$ cat config.mk
export PLATFORM = ihp-sg13g2
export DESIGN_NAME = pc_sequencer
export DESIGN_NICKNAME = d
export VERILOG_FILES = /design/src/rtl/pc_seq_pkg.sv /design/src/rtl/pc_reg.sv /design/src/rtl/pc_sequencer.sv
export SDC_FILE = /design/constraint.sdc
export NUM_CORES = 1
export LEC_CHECK = 0
export BUFFER_PORTS_ARGS = -buffer_cell sg13g2_buf_4
export CAP_MARGIN = 15
export CORE_MARGIN = 20
export CORE_UTILIZATION = 46
export DETAILED_ROUTE_END_ITERATION = 10
export GPL_ROUTABILITY_DRIVEN = 0
export PLACE_DENSITY = 0.79
export SLEW_MARGIN = 0
export SYNTH_ARGS = -nofsm -noshare
export SYNTH_HDL_FRONTEND = slang
export SYNTH_SLANG_ARGS = --single-unit
export TNS_END_PERCENT = 100
$ cat constraint.sdc
create_clock -name clk -period 1.4 [get_ports clk]
set_input_delay 0.35 -clock clk [delete_from_list [all_inputs] [get_ports clk]]
set_output_delay 0.35 -clock clk [all_outputs]
set_load 0.01 [all_outputs]
$ cat src/rtl/pc_seq_pkg.sv
// pc_seq_pkg: shared types and constants for the fetch/next-PC sequencer
package pc_seq_pkg;

    typedef enum logic [1:0] {
        RST,
        FETCH,
        EXEC,
        HALT
    } pc_state_t;

    typedef enum logic [2:0] {
        SEQ,
        REDIR,
        TRAP,
        MRET,
        HOLD
    } npc_sel_t;

    localparam logic [31:0] PC_INC = 32'd4;

endpackage

$ cat src/rtl/pc_reg.sv
// pc_reg: 32-bit program counter register with load enable
module pc_reg #(
    parameter logic [31:0] RESET_ADDR = 32'h0000_0000
) (
    input  logic        clk,
    input  logic        reset,
    input  logic        en_i,
    input  logic [31:0] d_i,
    output logic [31:0] q_o
);

    logic [31:0] pc_q;

    // load a new PC only when the sequencer selects one
    always_ff @(posedge clk or negedge reset) begin
        if (!reset) pc_q <= RESET_ADDR;
        else if (en_i) pc_q <= d_i;
    end

    assign q_o = pc_q;

endmodule

$ cat src/rtl/pc_sequencer.sv
// pc_sequencer: fetch/execute FSM owning the PC, mepc and fetched instruction
module pc_sequencer
    import pc_seq_pkg::*;
#(
    parameter logic [31:0] RESET_ADDR = 32'h0000_0000,
    parameter logic [31:0] TRAP_VEC   = 32'h0000_0100
) (
    input  logic        clk,
    input  logic        reset,
    output logic        imem_req,
    output logic [31:0] imem_addr,
    input  logic        imem_ack,
    input  logic [31:0] imem_rdata,
    output logic [31:0] instr,
    output logic        instr_valid,
    output logic [31:0] pc,
    input  logic        stall,
    input  logic        redirect,
    input  logic [31:0] redirect_target,
    input  logic        trap,
    input  logic        mret,
    input  logic        halt,
    output logic [31:0] mepc,
    output logic        halted
);

    pc_state_t   state_q, state_d;
    npc_sel_t    sel;
    logic [31:0] mepc_q, mepc_d;
    logic [31:0] instr_q, instr_d;
    logic [31:0] pc_d;

    pc_reg #(.RESET_ADDR(RESET_ADDR)) u_pc_reg (
        .clk   (clk),
        .reset (reset),
        .en_i  (sel != HOLD),
        .d_i   (pc_d),
        .q_o   (pc)
    );

    // state, saved trap PC and fetched instruction
    always_ff @(posedge clk or negedge reset) begin
        if (!reset) begin
            state_q <= RST;
            mepc_q  <= '0;
            instr_q <= '0;
        end else begin
            state_q <= state_d;
            mepc_q  <= mepc_d;
            instr_q <= instr_d;
        end
    end

    // next state plus next-PC source; misaligned redirect targets fall into the trap path
    always_comb begin
        state_d = state_q;
        sel     = HOLD;
        mepc_d  = mepc_q;
        instr_d = instr_q;
        case (state_q)
            RST:   state_d = FETCH;
            FETCH: if (imem_ack) begin
                instr_d = imem_rdata;
                state_d = EXEC;
            end
            EXEC: if (!stall) begin
                state_d = halt ? HALT : FETCH;
                if (halt) sel = HOLD;
                else if (trap || (!mret && redirect && redirect_target[1:0] != 2'b00)) begin
                    sel    = TRAP;
                    mepc_d = pc;
                end
                else if (mret) sel = MRET;
                else if (redirect) sel = REDIR;
                else sel = SEQ;
            end
            default: state_d = HALT;
        endcase
    end

    // next-PC mux
    always_comb begin
        case (sel)
            SEQ:     pc_d = pc + PC_INC;
            REDIR:   pc_d = redirect_target;
            TRAP:    pc_d = TRAP_VEC;
            MRET:    pc_d = mepc_q;
            default: pc_d = pc;
        endcase
    end

    assign imem_req    = state_q == FETCH;
    assign imem_addr   = pc;
    assign instr_valid = state_q == EXEC;
    assign halted      = state_q == HALT;
    assign instr       = instr_q;
    assign mepc        = mepc_q;

endmodule

==> metrics.cfg, run 1 <==
[outcome]
violations=fanout limit
outcome=finished, violations left

[drt]
drtIter0Drc=267
wl_metal2_um=12220
vias=4622
routed-wl-metal4_um=1067
drc=0
wl_um=24270
avgRoutedWirePerCell_um=32.63
wl_metal3_um=10960
postRouteAntennaNets=0
first_pass_iters=4
vias_per_cell=6.212

[worst_setup_path]
cp-endpoint=u_pc_reg.q_o[29]
crit_path_start=u_pc_reg.q_o[9]
ff2ff_setup_slack_ns=0.1
crit_type=reg2reg
critPathLaunchType=register
cp.required_ns=1.56
worst_ep_arrival_time_ns=1.46
cp-end-kind=register
crit_fanout=7
reg2reg_from=u_pc_reg.q_o[9]
r2r_cells=7
rr_endpoint=u_pc_reg.q_o[29]

[timing]
setup_viol=0
period_share_pct=92.87
drv_fanout=1
skew_ns=0.01743
hold_violations=0
finalHoldWorstSlack_ns=0.2410
fmax_mhz=769.2
tightest_slew_ns=0.4176
drv_slew=0
slew_headroom_pct=83.35
fin_crit_ns=1.300

[die]
die_area_mm2=0.03235
start_util_pct=47.34
core_mm2=0.01901
ios=203
n_tap_cell=0
die_w_um=179.9
fp.dieH_um=179.9
rows=36

[placement]
hpwl_um=19720
placed_area_mm2=0.01216
io_buffers=202

[yosys]
synthesis.nets=550
synth_commonest_cells=dfrbpq_1 (98), mux2_1 (64), buf_1 (47)
synth-seq-cells=98
ys_types=29
synth_ff_type=dfrbpq_1
synth_top_area_share_pct=53.36
yosysMostFrequentCell=dfrbpq_1
synth_area_mm2=0.008998
avgSynthCellArea_um2=18.82
synth_warnings=1
synth_seq_area_share_pct=53.36
yosysTopAreaCell=dfrbpq_1
netlist_instances=478
netlist_top_cells_area=dfrbpq_1 (53%), mux2_1 (13%), a221oi_1 (4.8%), buf_1 (3.8%), o21ai_1 (2.9%)

[global_routing]
grt_pass1_wl_um=35220
grt_pass1_vias=4673
antenna_found_initial=0
grt_usage_pct=9.845
grt_max_degree=17
grt_overflow=0

[cts]
cts_buffer_depth=2
clk_pin_slew_worst_paths_ns=0.03
cts_htree_levels=4
clock-sinks=98
cts_tree=built
clk_latency_ns=0.30
cts_buffers=17
cts-root-buf=buf_8

[final_layout]
layout-drive-gt1-share_pct=34.27
nNetsFinal=804
num-fill-cells=830
area_delta_synth_final_pct=45.01
antenna_cells=0
stdcell_area_mm2=0.01305
finalCoreUtilization_pct=68.64

[min_path]
hold_path.class=in2reg
hold_depth=2

[power]
power.leakage_nw=501.8
peakVddDrop_uv=9338
pwr_density_cell_mw_per_mm2=507.2
finalPower_mw=6.617

[flow_run]
max_cap_viol_count=0

## worst min path at each step
| stage | startpoint | slack [ns] | end |
|---|---|---|---|
| 2_1_floorplan | state_q[0] | 0.30 | state_q[1] |
| 3_3_place_gp | instr[11] | 0.31 | instr[11] |
| 3_5_place_dp | instr[15] | 0.31 | instr[15] |
| 4_1_cts | imem_rdata[11] | 0.22 | instr[11] |
| 5_1_grt | imem_rdata[14] | 0.20 | instr[14] |
| 6_report | imem_rdata[11] | 0.24 | instr[11] |
## metal layers
layer   up-vias  track usage [%]  part of all wire, %
Metal3      176            15.43                   45
Metal2     2138            24.64                   50
Metal1     2304                -                    -
Metal5        -                0                 0.11
Metal4        4           0.3532                  4.4
## registers in the layout, summed over array words and instances, names as in the netlist
register and cells:
instr 32, state_q 2, u_pc_reg.q_o 32, mepc 32
## logic make-up after synthesis
group,share of synthesized area [%]
AO/OA/AOI/OAI,11.65
flip-flops,53.36
AND/OR/NAND/NOR,13.51
multiplexers,12.91
buffers and inverters,8.571
## critical path, cell delays in order (launching register included)
cell and delay (ns):
dfrbpq_1 0.18, nand3_1 0.19, nor4_2 0.17, buf_2 0.16, buf_1 0.09, and3_2 0.14
nand3_1 0.09, a221oi_1 0.14
## where the power goes
part           switching (mW)  internal, mW
sequential            0.00843          3.73
combinational           0.120         0.152
clock                   0.863          1.74
total                   0.991          5.63
## per-stage QoR
stage	std cells	setup TNS [ns]	worst slack (ns)
3_3_place_gp	707	-0.02726	-0.02726
3_5_place_dp	707	-0.2585	-0.05370
5_1_grt	744	-0.009549	-0.009549
4_1_cts	738	0	0.001460
6_report	744	0	0.09988
2_1_floorplan	478	0	0.04599
## placed cells by master (no fill, tap or decap), types with 2 or more instances in the layout
| master | n |
|---|---|
| nor4_2 | 2 |
| buf_16 | 16 |
| buf_1 | 74 |
| or2_1 | 3 |
| buf_8 | 9 |
| a221oi_1 | 30 |
| a22oi_1 | 12 |
| and4_1 | 4 |
| nor2_2 | 2 |
| nand3_1 | 21 |
| nand4_1 | 13 |
| a21o_1 | 8 |
| nor4_1 | 6 |
| nand2_1 | 30 |
| nor2_1 | 14 |
| and2_1 | 8 |
| o21ai_1 | 29 |
| and3_1 | 6 |
| inv_1 | 38 |
| mux2_1 | 64 |
| a21oi_1 | 13 |
| nor3_1 | 11 |
| dfrbpq_1 | 98 |
| nor2b_1 | 5 |
| buf_2 | 19 |
| buf_4 | 204 |
## area by class of cell
cell class                 count  area (um^2)  share of cell area, %
clock buffer                  17        749.3                  5.743
inverter                      24        130.6                  1.001
timing repair buffer         305         3859                  29.58
sequential                    98         4801                  36.80
multi-input combinational    286         3431                  26.30
clock inverter                14        76.20                 0.5841
## timing repair
action | CTS | global route
gates resized for setup | 0 | 5
setup endpoints to repair | 0 | 35
setup buffers | 0 | 6
hold buffers | 0 | 0
(Power assumes the default switching activity.)
==> run 2: changes to the inputs <==
--- a/config.mk
+++ b/config.mk
@@ -7,11 +7,14 @@
 export LEC_CHECK = 0
 export BUFFER_PORTS_ARGS = -buffer_cell sg13g2_buf_4
 export CAP_MARGIN = 15
+export CELL_PAD_IN_SITES_DETAIL_PLACEMENT = 1
+export CELL_PAD_IN_SITES_GLOBAL_PLACEMENT = 1
 export CORE_MARGIN = 20
-export CORE_UTILIZATION = 46
+export CORE_UTILIZATION = 37
+export CTS_BUF_LIST = sg13g2_buf_8
 export DETAILED_ROUTE_END_ITERATION = 10
 export GPL_ROUTABILITY_DRIVEN = 0
-export PLACE_DENSITY = 0.79
+export PLACE_DENSITY = 0.81
 export SLEW_MARGIN = 0
 export SYNTH_ARGS = -nofsm -noshare
 export SYNTH_HDL_FRONTEND = slang
==> metrics.cfg, run 2 (synthesis results as in run 1) <==
[power]
power.leakage_nw=713.1
pwr_density_cell_mw_per_mm2=446.3
peakVddDrop_uv=7756

[cts]
cts-root-buf=buf_8
cts_buffer_depth=2
cts_tree=built
clock-sinks=98
clk_pin_slew_worst_paths_ns=0.04
cts_htree_levels=4
clk_latency_ns=0.24
cts_hold_buf=0
cts_buffers=17

[die]
start_util_pct=38.26
rows=40
fp.dieH_um=195.9
die_w_um=195.9
die_area_mm2=0.03839
n_tap_cell=0
ios=203
core_mm2=0.02351

[drt]
vias=4514
drc=0
postRouteAntennaNets=0
avgRoutedWirePerCell_um=34.74
wl_um=25810
drtIter0Drc=212
vias_per_cell=6.075
first_pass_iters=4

[global_routing]
grt_pass1_vias=4954
grt_usage_pct=8.888
grt_pass1_wl_um=38610
grt_max_degree=17
antenna_found_initial=0
grt_overflow=0

[timing]
tightest_slew_ns=0.4453
fin_ws_ns=0.07175
setup_viol=0
slew_headroom_pct=82.24
fmax_mhz=752.9
rsz0062_at_grt=true
fin_crit_ns=1.328
period_share_pct=94.87
drv_fanout=1
skew_ns=0.01329
drv_slew=0
hold_violations=0

[worst_setup_path]
cp-end-kind=register
reg2reg_from=u_pc_reg.q_o[9]
cp.required_ns=1.49
crit_fanout=7
critPathLaunchType=register
crit_path_start=u_pc_reg.q_o[9]
crit_type=reg2reg
worst_ep_arrival_time_ns=1.42

[final_layout]
fin_cells=743
antenna_cells=0
stdcell_area_mm2=0.01271
area_delta_synth_final_pct=41.30
final_common_cell=buf_4
layout-drive-gt1-share_pct=34.72
layout_common_cells=buf_4 (205), dfrbpq_1 (98), buf_1 (69)
nNetsFinal=803

[flow_run]
max_cap_viol_count=0

[outcome]
outcome=finished, violations left
violations=fanout limit

[placement]
place_ws_ns=-0.07081
placedCellCount=707
placed_area_mm2=0.01219
io_buffers=202
hpwl_um=21210

[min_path]
hold_path.class=in2reg
hp-start=imem_rdata[31]

run 2: critical path, stage by stage, from the launching register on:
cell	delay [ns]
dfrbpq_1	0.25
nand3_1	0.18
nor4_2	0.18
buf_2	0.16
and3_2	0.17
nand3_1	0.09
a221oi_1	0.14
run 2: layout make-up:
class	count	area (um^2)
Fill cell	1508	10800
Sequential cell	98	4801
Timing Repair Buffer	304	3879
Multi-Input combinational cell	286	3426
Clock buffer	17	401.0
Inverter	24	130.6
Clock inverter	14	76.20
run 2: metal layers:
metal / vias up / GRT usage (%) / routed length [um]
Metal4: 4 / 0.1262 / 420
Metal3: 78 / 13.80 / 11390
Metal2: 2139 / 22.63 / 13990
Metal1: 2293 / - / -
Metal5: - / 0 / 12
run 2: timing repair:
| item | in CTS | in global routing |
|---|---|---|
| endpoints found under the setup margin | 3 | 10 |
| setup buffers | 2 | 3 |
| gates resized for setup | 0 | 2 |
| endpoints found under the hold margin | 0 | 0 |
| pin swaps | 1 | 5 |
run 2: path summary, 6_finish.rpt:
path	end	slack (ns)	depth (start not counted)
min in group asynchronous	mepc[4]	0.34	1
hold / removal	instr[31]	0.30	2
setup / recovery	u_pc_reg.q_o[29]	0.07	6
max in group asynchronous	instr[5]	0.64	3
hold reg to reg	instr[7]	0.32	1
setup reg to reg	u_pc_reg.q_o[29]	0.07	6
run 2: power breakdown:
part           switching [mW]  total, mW  internal (mW)
Clock                   0.742       1.66          0.915
Sequential            0.00944       3.74           3.73
Combinational           0.122      0.276          0.154
run 2: per-stage QoR:
stage	power (mW)	hold slack, ns	util, %	setup TNS, ns
6_report	5.673	0.3022	54.07	0
5_1_grt	5.822	0.2697	54.07	-0.07122
4_1_cts	5.700	0.2899	53.95	0
3_5_place_dp	4.054	0.3124	51.85	-0.2891
3_3_place_gp	4.047	0.3115	51.85	-0.004796
2_1_floorplan	3.832	0.2984	-	0
==> run 3: changes to the inputs <==
--- a/config.mk
+++ b/config.mk
@@ -15,6 +15,7 @@
 export DETAILED_ROUTE_END_ITERATION = 10
 export GPL_ROUTABILITY_DRIVEN = 0
 export PLACE_DENSITY = 0.81
+export SETUP_SLACK_MARGIN = 0.2
 export SLEW_MARGIN = 0
 export SYNTH_ARGS = -nofsm -noshare
 export SYNTH_HDL_FRONTEND = slang
==> metrics.cfg, run 3 (synthesis results as in run 1) <==
[final_layout]
stdcell_area_mm2=0.01327
nNetsFinal=846
multi_input_area_mm2=0.003500
area_delta_synth_final_pct=47.43
layout-drive-gt1-share_pct=37.79
antenna_cells=0
final_common_cell=buf_4
num-fill-cells=1514
regArea_mm2=0.004815
layout_common_cells=buf_4 (208), buf_1 (97), dfrbpq_1 (90)

[drt]
vias_per_cell=6.025
wl_metal3_um=12570
vias=4736
wl_um=26580
drc=0
first_pass_iters=5
avgRoutedWirePerCell_um=33.82
postRouteAntennaNets=0
routed-wl-metal4_um=540
wl_metal2_um=13470
drtIter0Drc=237

[timing]
drv_fanout=1
drv_slew=0
hold_violations=0
fin_ws_ns=0.1000
fmax_mhz=769.2
period_share_pct=92.86
slew_headroom_pct=88.24
finalHoldWorstSlack_ns=0.2815
skew_ns=0.006503
fin_crit_ns=1.300
rsz0062_at_grt=true
tightest_slew_ns=0.2949
setup_viol=0
finalSetupTns_ns=0

[worst_setup_path]
r2r_cells=8
critPathTopFamily=simple AND/OR/NAND/NOR gates
path_common_cell=buf_1
ff2ff_setup_slack_ns=0.10
cp.required_ns=1.49
rr_endpoint=u_pc_reg.q_o[29]
worst-path-buf-inv=3
crit_fanout=8
cp-end-kind=register
cpPeakStageDelay_ns=0.20
critPathSlowestCell=dfrbpq_2
worst_ep_arrival_time_ns=1.39
path_cells=nand4_1 -> buf_2 -> nor2_2 -> buf_1 -> buf_1 -> and3_2 -> nand3_1 -> a221oi_1
crit_type=reg2reg
reg2reg_from=u_pc_reg.q_o[5]
critPathLaunchType=register

[placement]
placed_area_mm2=0.01216
place_ws_ns=-0.1162
io_buffers=202
hpwl_um=21550

[die]
n_tap_cell=0
die_area_mm2=0.03839
fp.dieH_um=195.9
die_w_um=195.9
core_mm2=0.02351
rows=40
start_util_pct=38.26
ios=203

[outcome]
outcome=finished, violations left
violations=fanout limit

[cts]
cts_buffers=17
clk_pin_slew_worst_paths_ns=0.03
cts_hold_buf=0
clk_latency_ns=0.23
cts_buffer_depth=2
cts_htree_levels=4
clock-sinks=98
cts_tree=built
cts-root-buf=buf_8

[global_routing]
grt_usage_pct=8.961
grt_pass1_wl_um=39090
grt_max_degree=17
grt_pass1_vias=4978
antenna_found_initial=0
grt_overflow=0

[min_path]
hold_path.class=in2reg
hp-start=stall
hold_depth=2
worstHoldEndpoint=state_q[0]

[power]
power.leakage_nw=674.3
peakVddDrop_uv=8006
pwr_density_cell_mw_per_mm2=426.7

[flow_run]
max_cap_viol_count=0

run 3: cell types whose count changed in the layout (fill, tap and decap cells not counted), moves of 3 or more:
cell	previous run	this run
buf_1	69	97
dfrbpq_2	0	8
dfrbpq_1	98	90
nand2_1	30	24
buf_2	21	29
nand2_2	1	7
nor3_1	11	7
nor3_2	0	4
buf_4	205	208
run 3: worst register-to-register path, stage by stage, from the launching register on:
cell	delay, ns
dfrbpq_2	0.20
nand4_1	0.13
buf_2	0.12
nor2_2	0.15
buf_1	0.12
buf_1	0.06
and3_2	0.15
nand3_1	0.09
a221oi_1	0.13
run 3: cell type report:
class                   instances  area share [%]
repair buffers                347           32.69
flip-flops and latches         98           36.30
clock buffers                  17           3.023
multi-input cells             286           26.38
clock inverters                14          0.5745
inverters                      24           1.026
run 3: worst max path at each step:
stage,from,to,depth (start not counted)
2_1_floorplan,mret,u_pc_reg.q_o[30],8
3_3_place_gp,halt,u_pc_reg.q_o[28],7
3_5_place_dp,stall,u_pc_reg.q_o[28],7
4_1_cts,u_pc_reg.q_o[9],u_pc_reg.q_o[30],7
5_1_grt,u_pc_reg.q_o[5],u_pc_reg.q_o[29],8
6_report,u_pc_reg.q_o[5],u_pc_reg.q_o[29],8
run 3: per-layer routing:
metal   track usage, %  share of wire (%)
Metal5               0                  0
Metal4               0                2.0
Metal3           15.13                 47
Metal2           21.37                 51
run 3: per-stage QoR:
step	std cells	utilization [%]	power (mW)
finish	786	56.41	5.661
global route	786	56.41	5.818
global placement	710	51.72	4.040
detailed placement	710	51.72	4.047
CTS	762	54.66	5.689
floorplan	478	-	3.838
run 3: timing repair:
| item | in CTS | in global routing |
|---|---|---|
| endpoints found under the setup margin | 59 | 55 |
| setup buffers | 21 | 24 |
| endpoints found under the hold margin | 0 | 0 |
| resized for setup | 14 | 41 |
| gates cloned | 0 | 0 |
| pin swaps | 14 | 19 |
run 3: power breakdown:
part	switching, mW	internal, mW	total (mW)
Sequential	0.00937	3.73	3.74
Combinational	0.119	0.154	0.272
Clock	0.731	0.916	1.65
Total	0.859	4.80	5.66
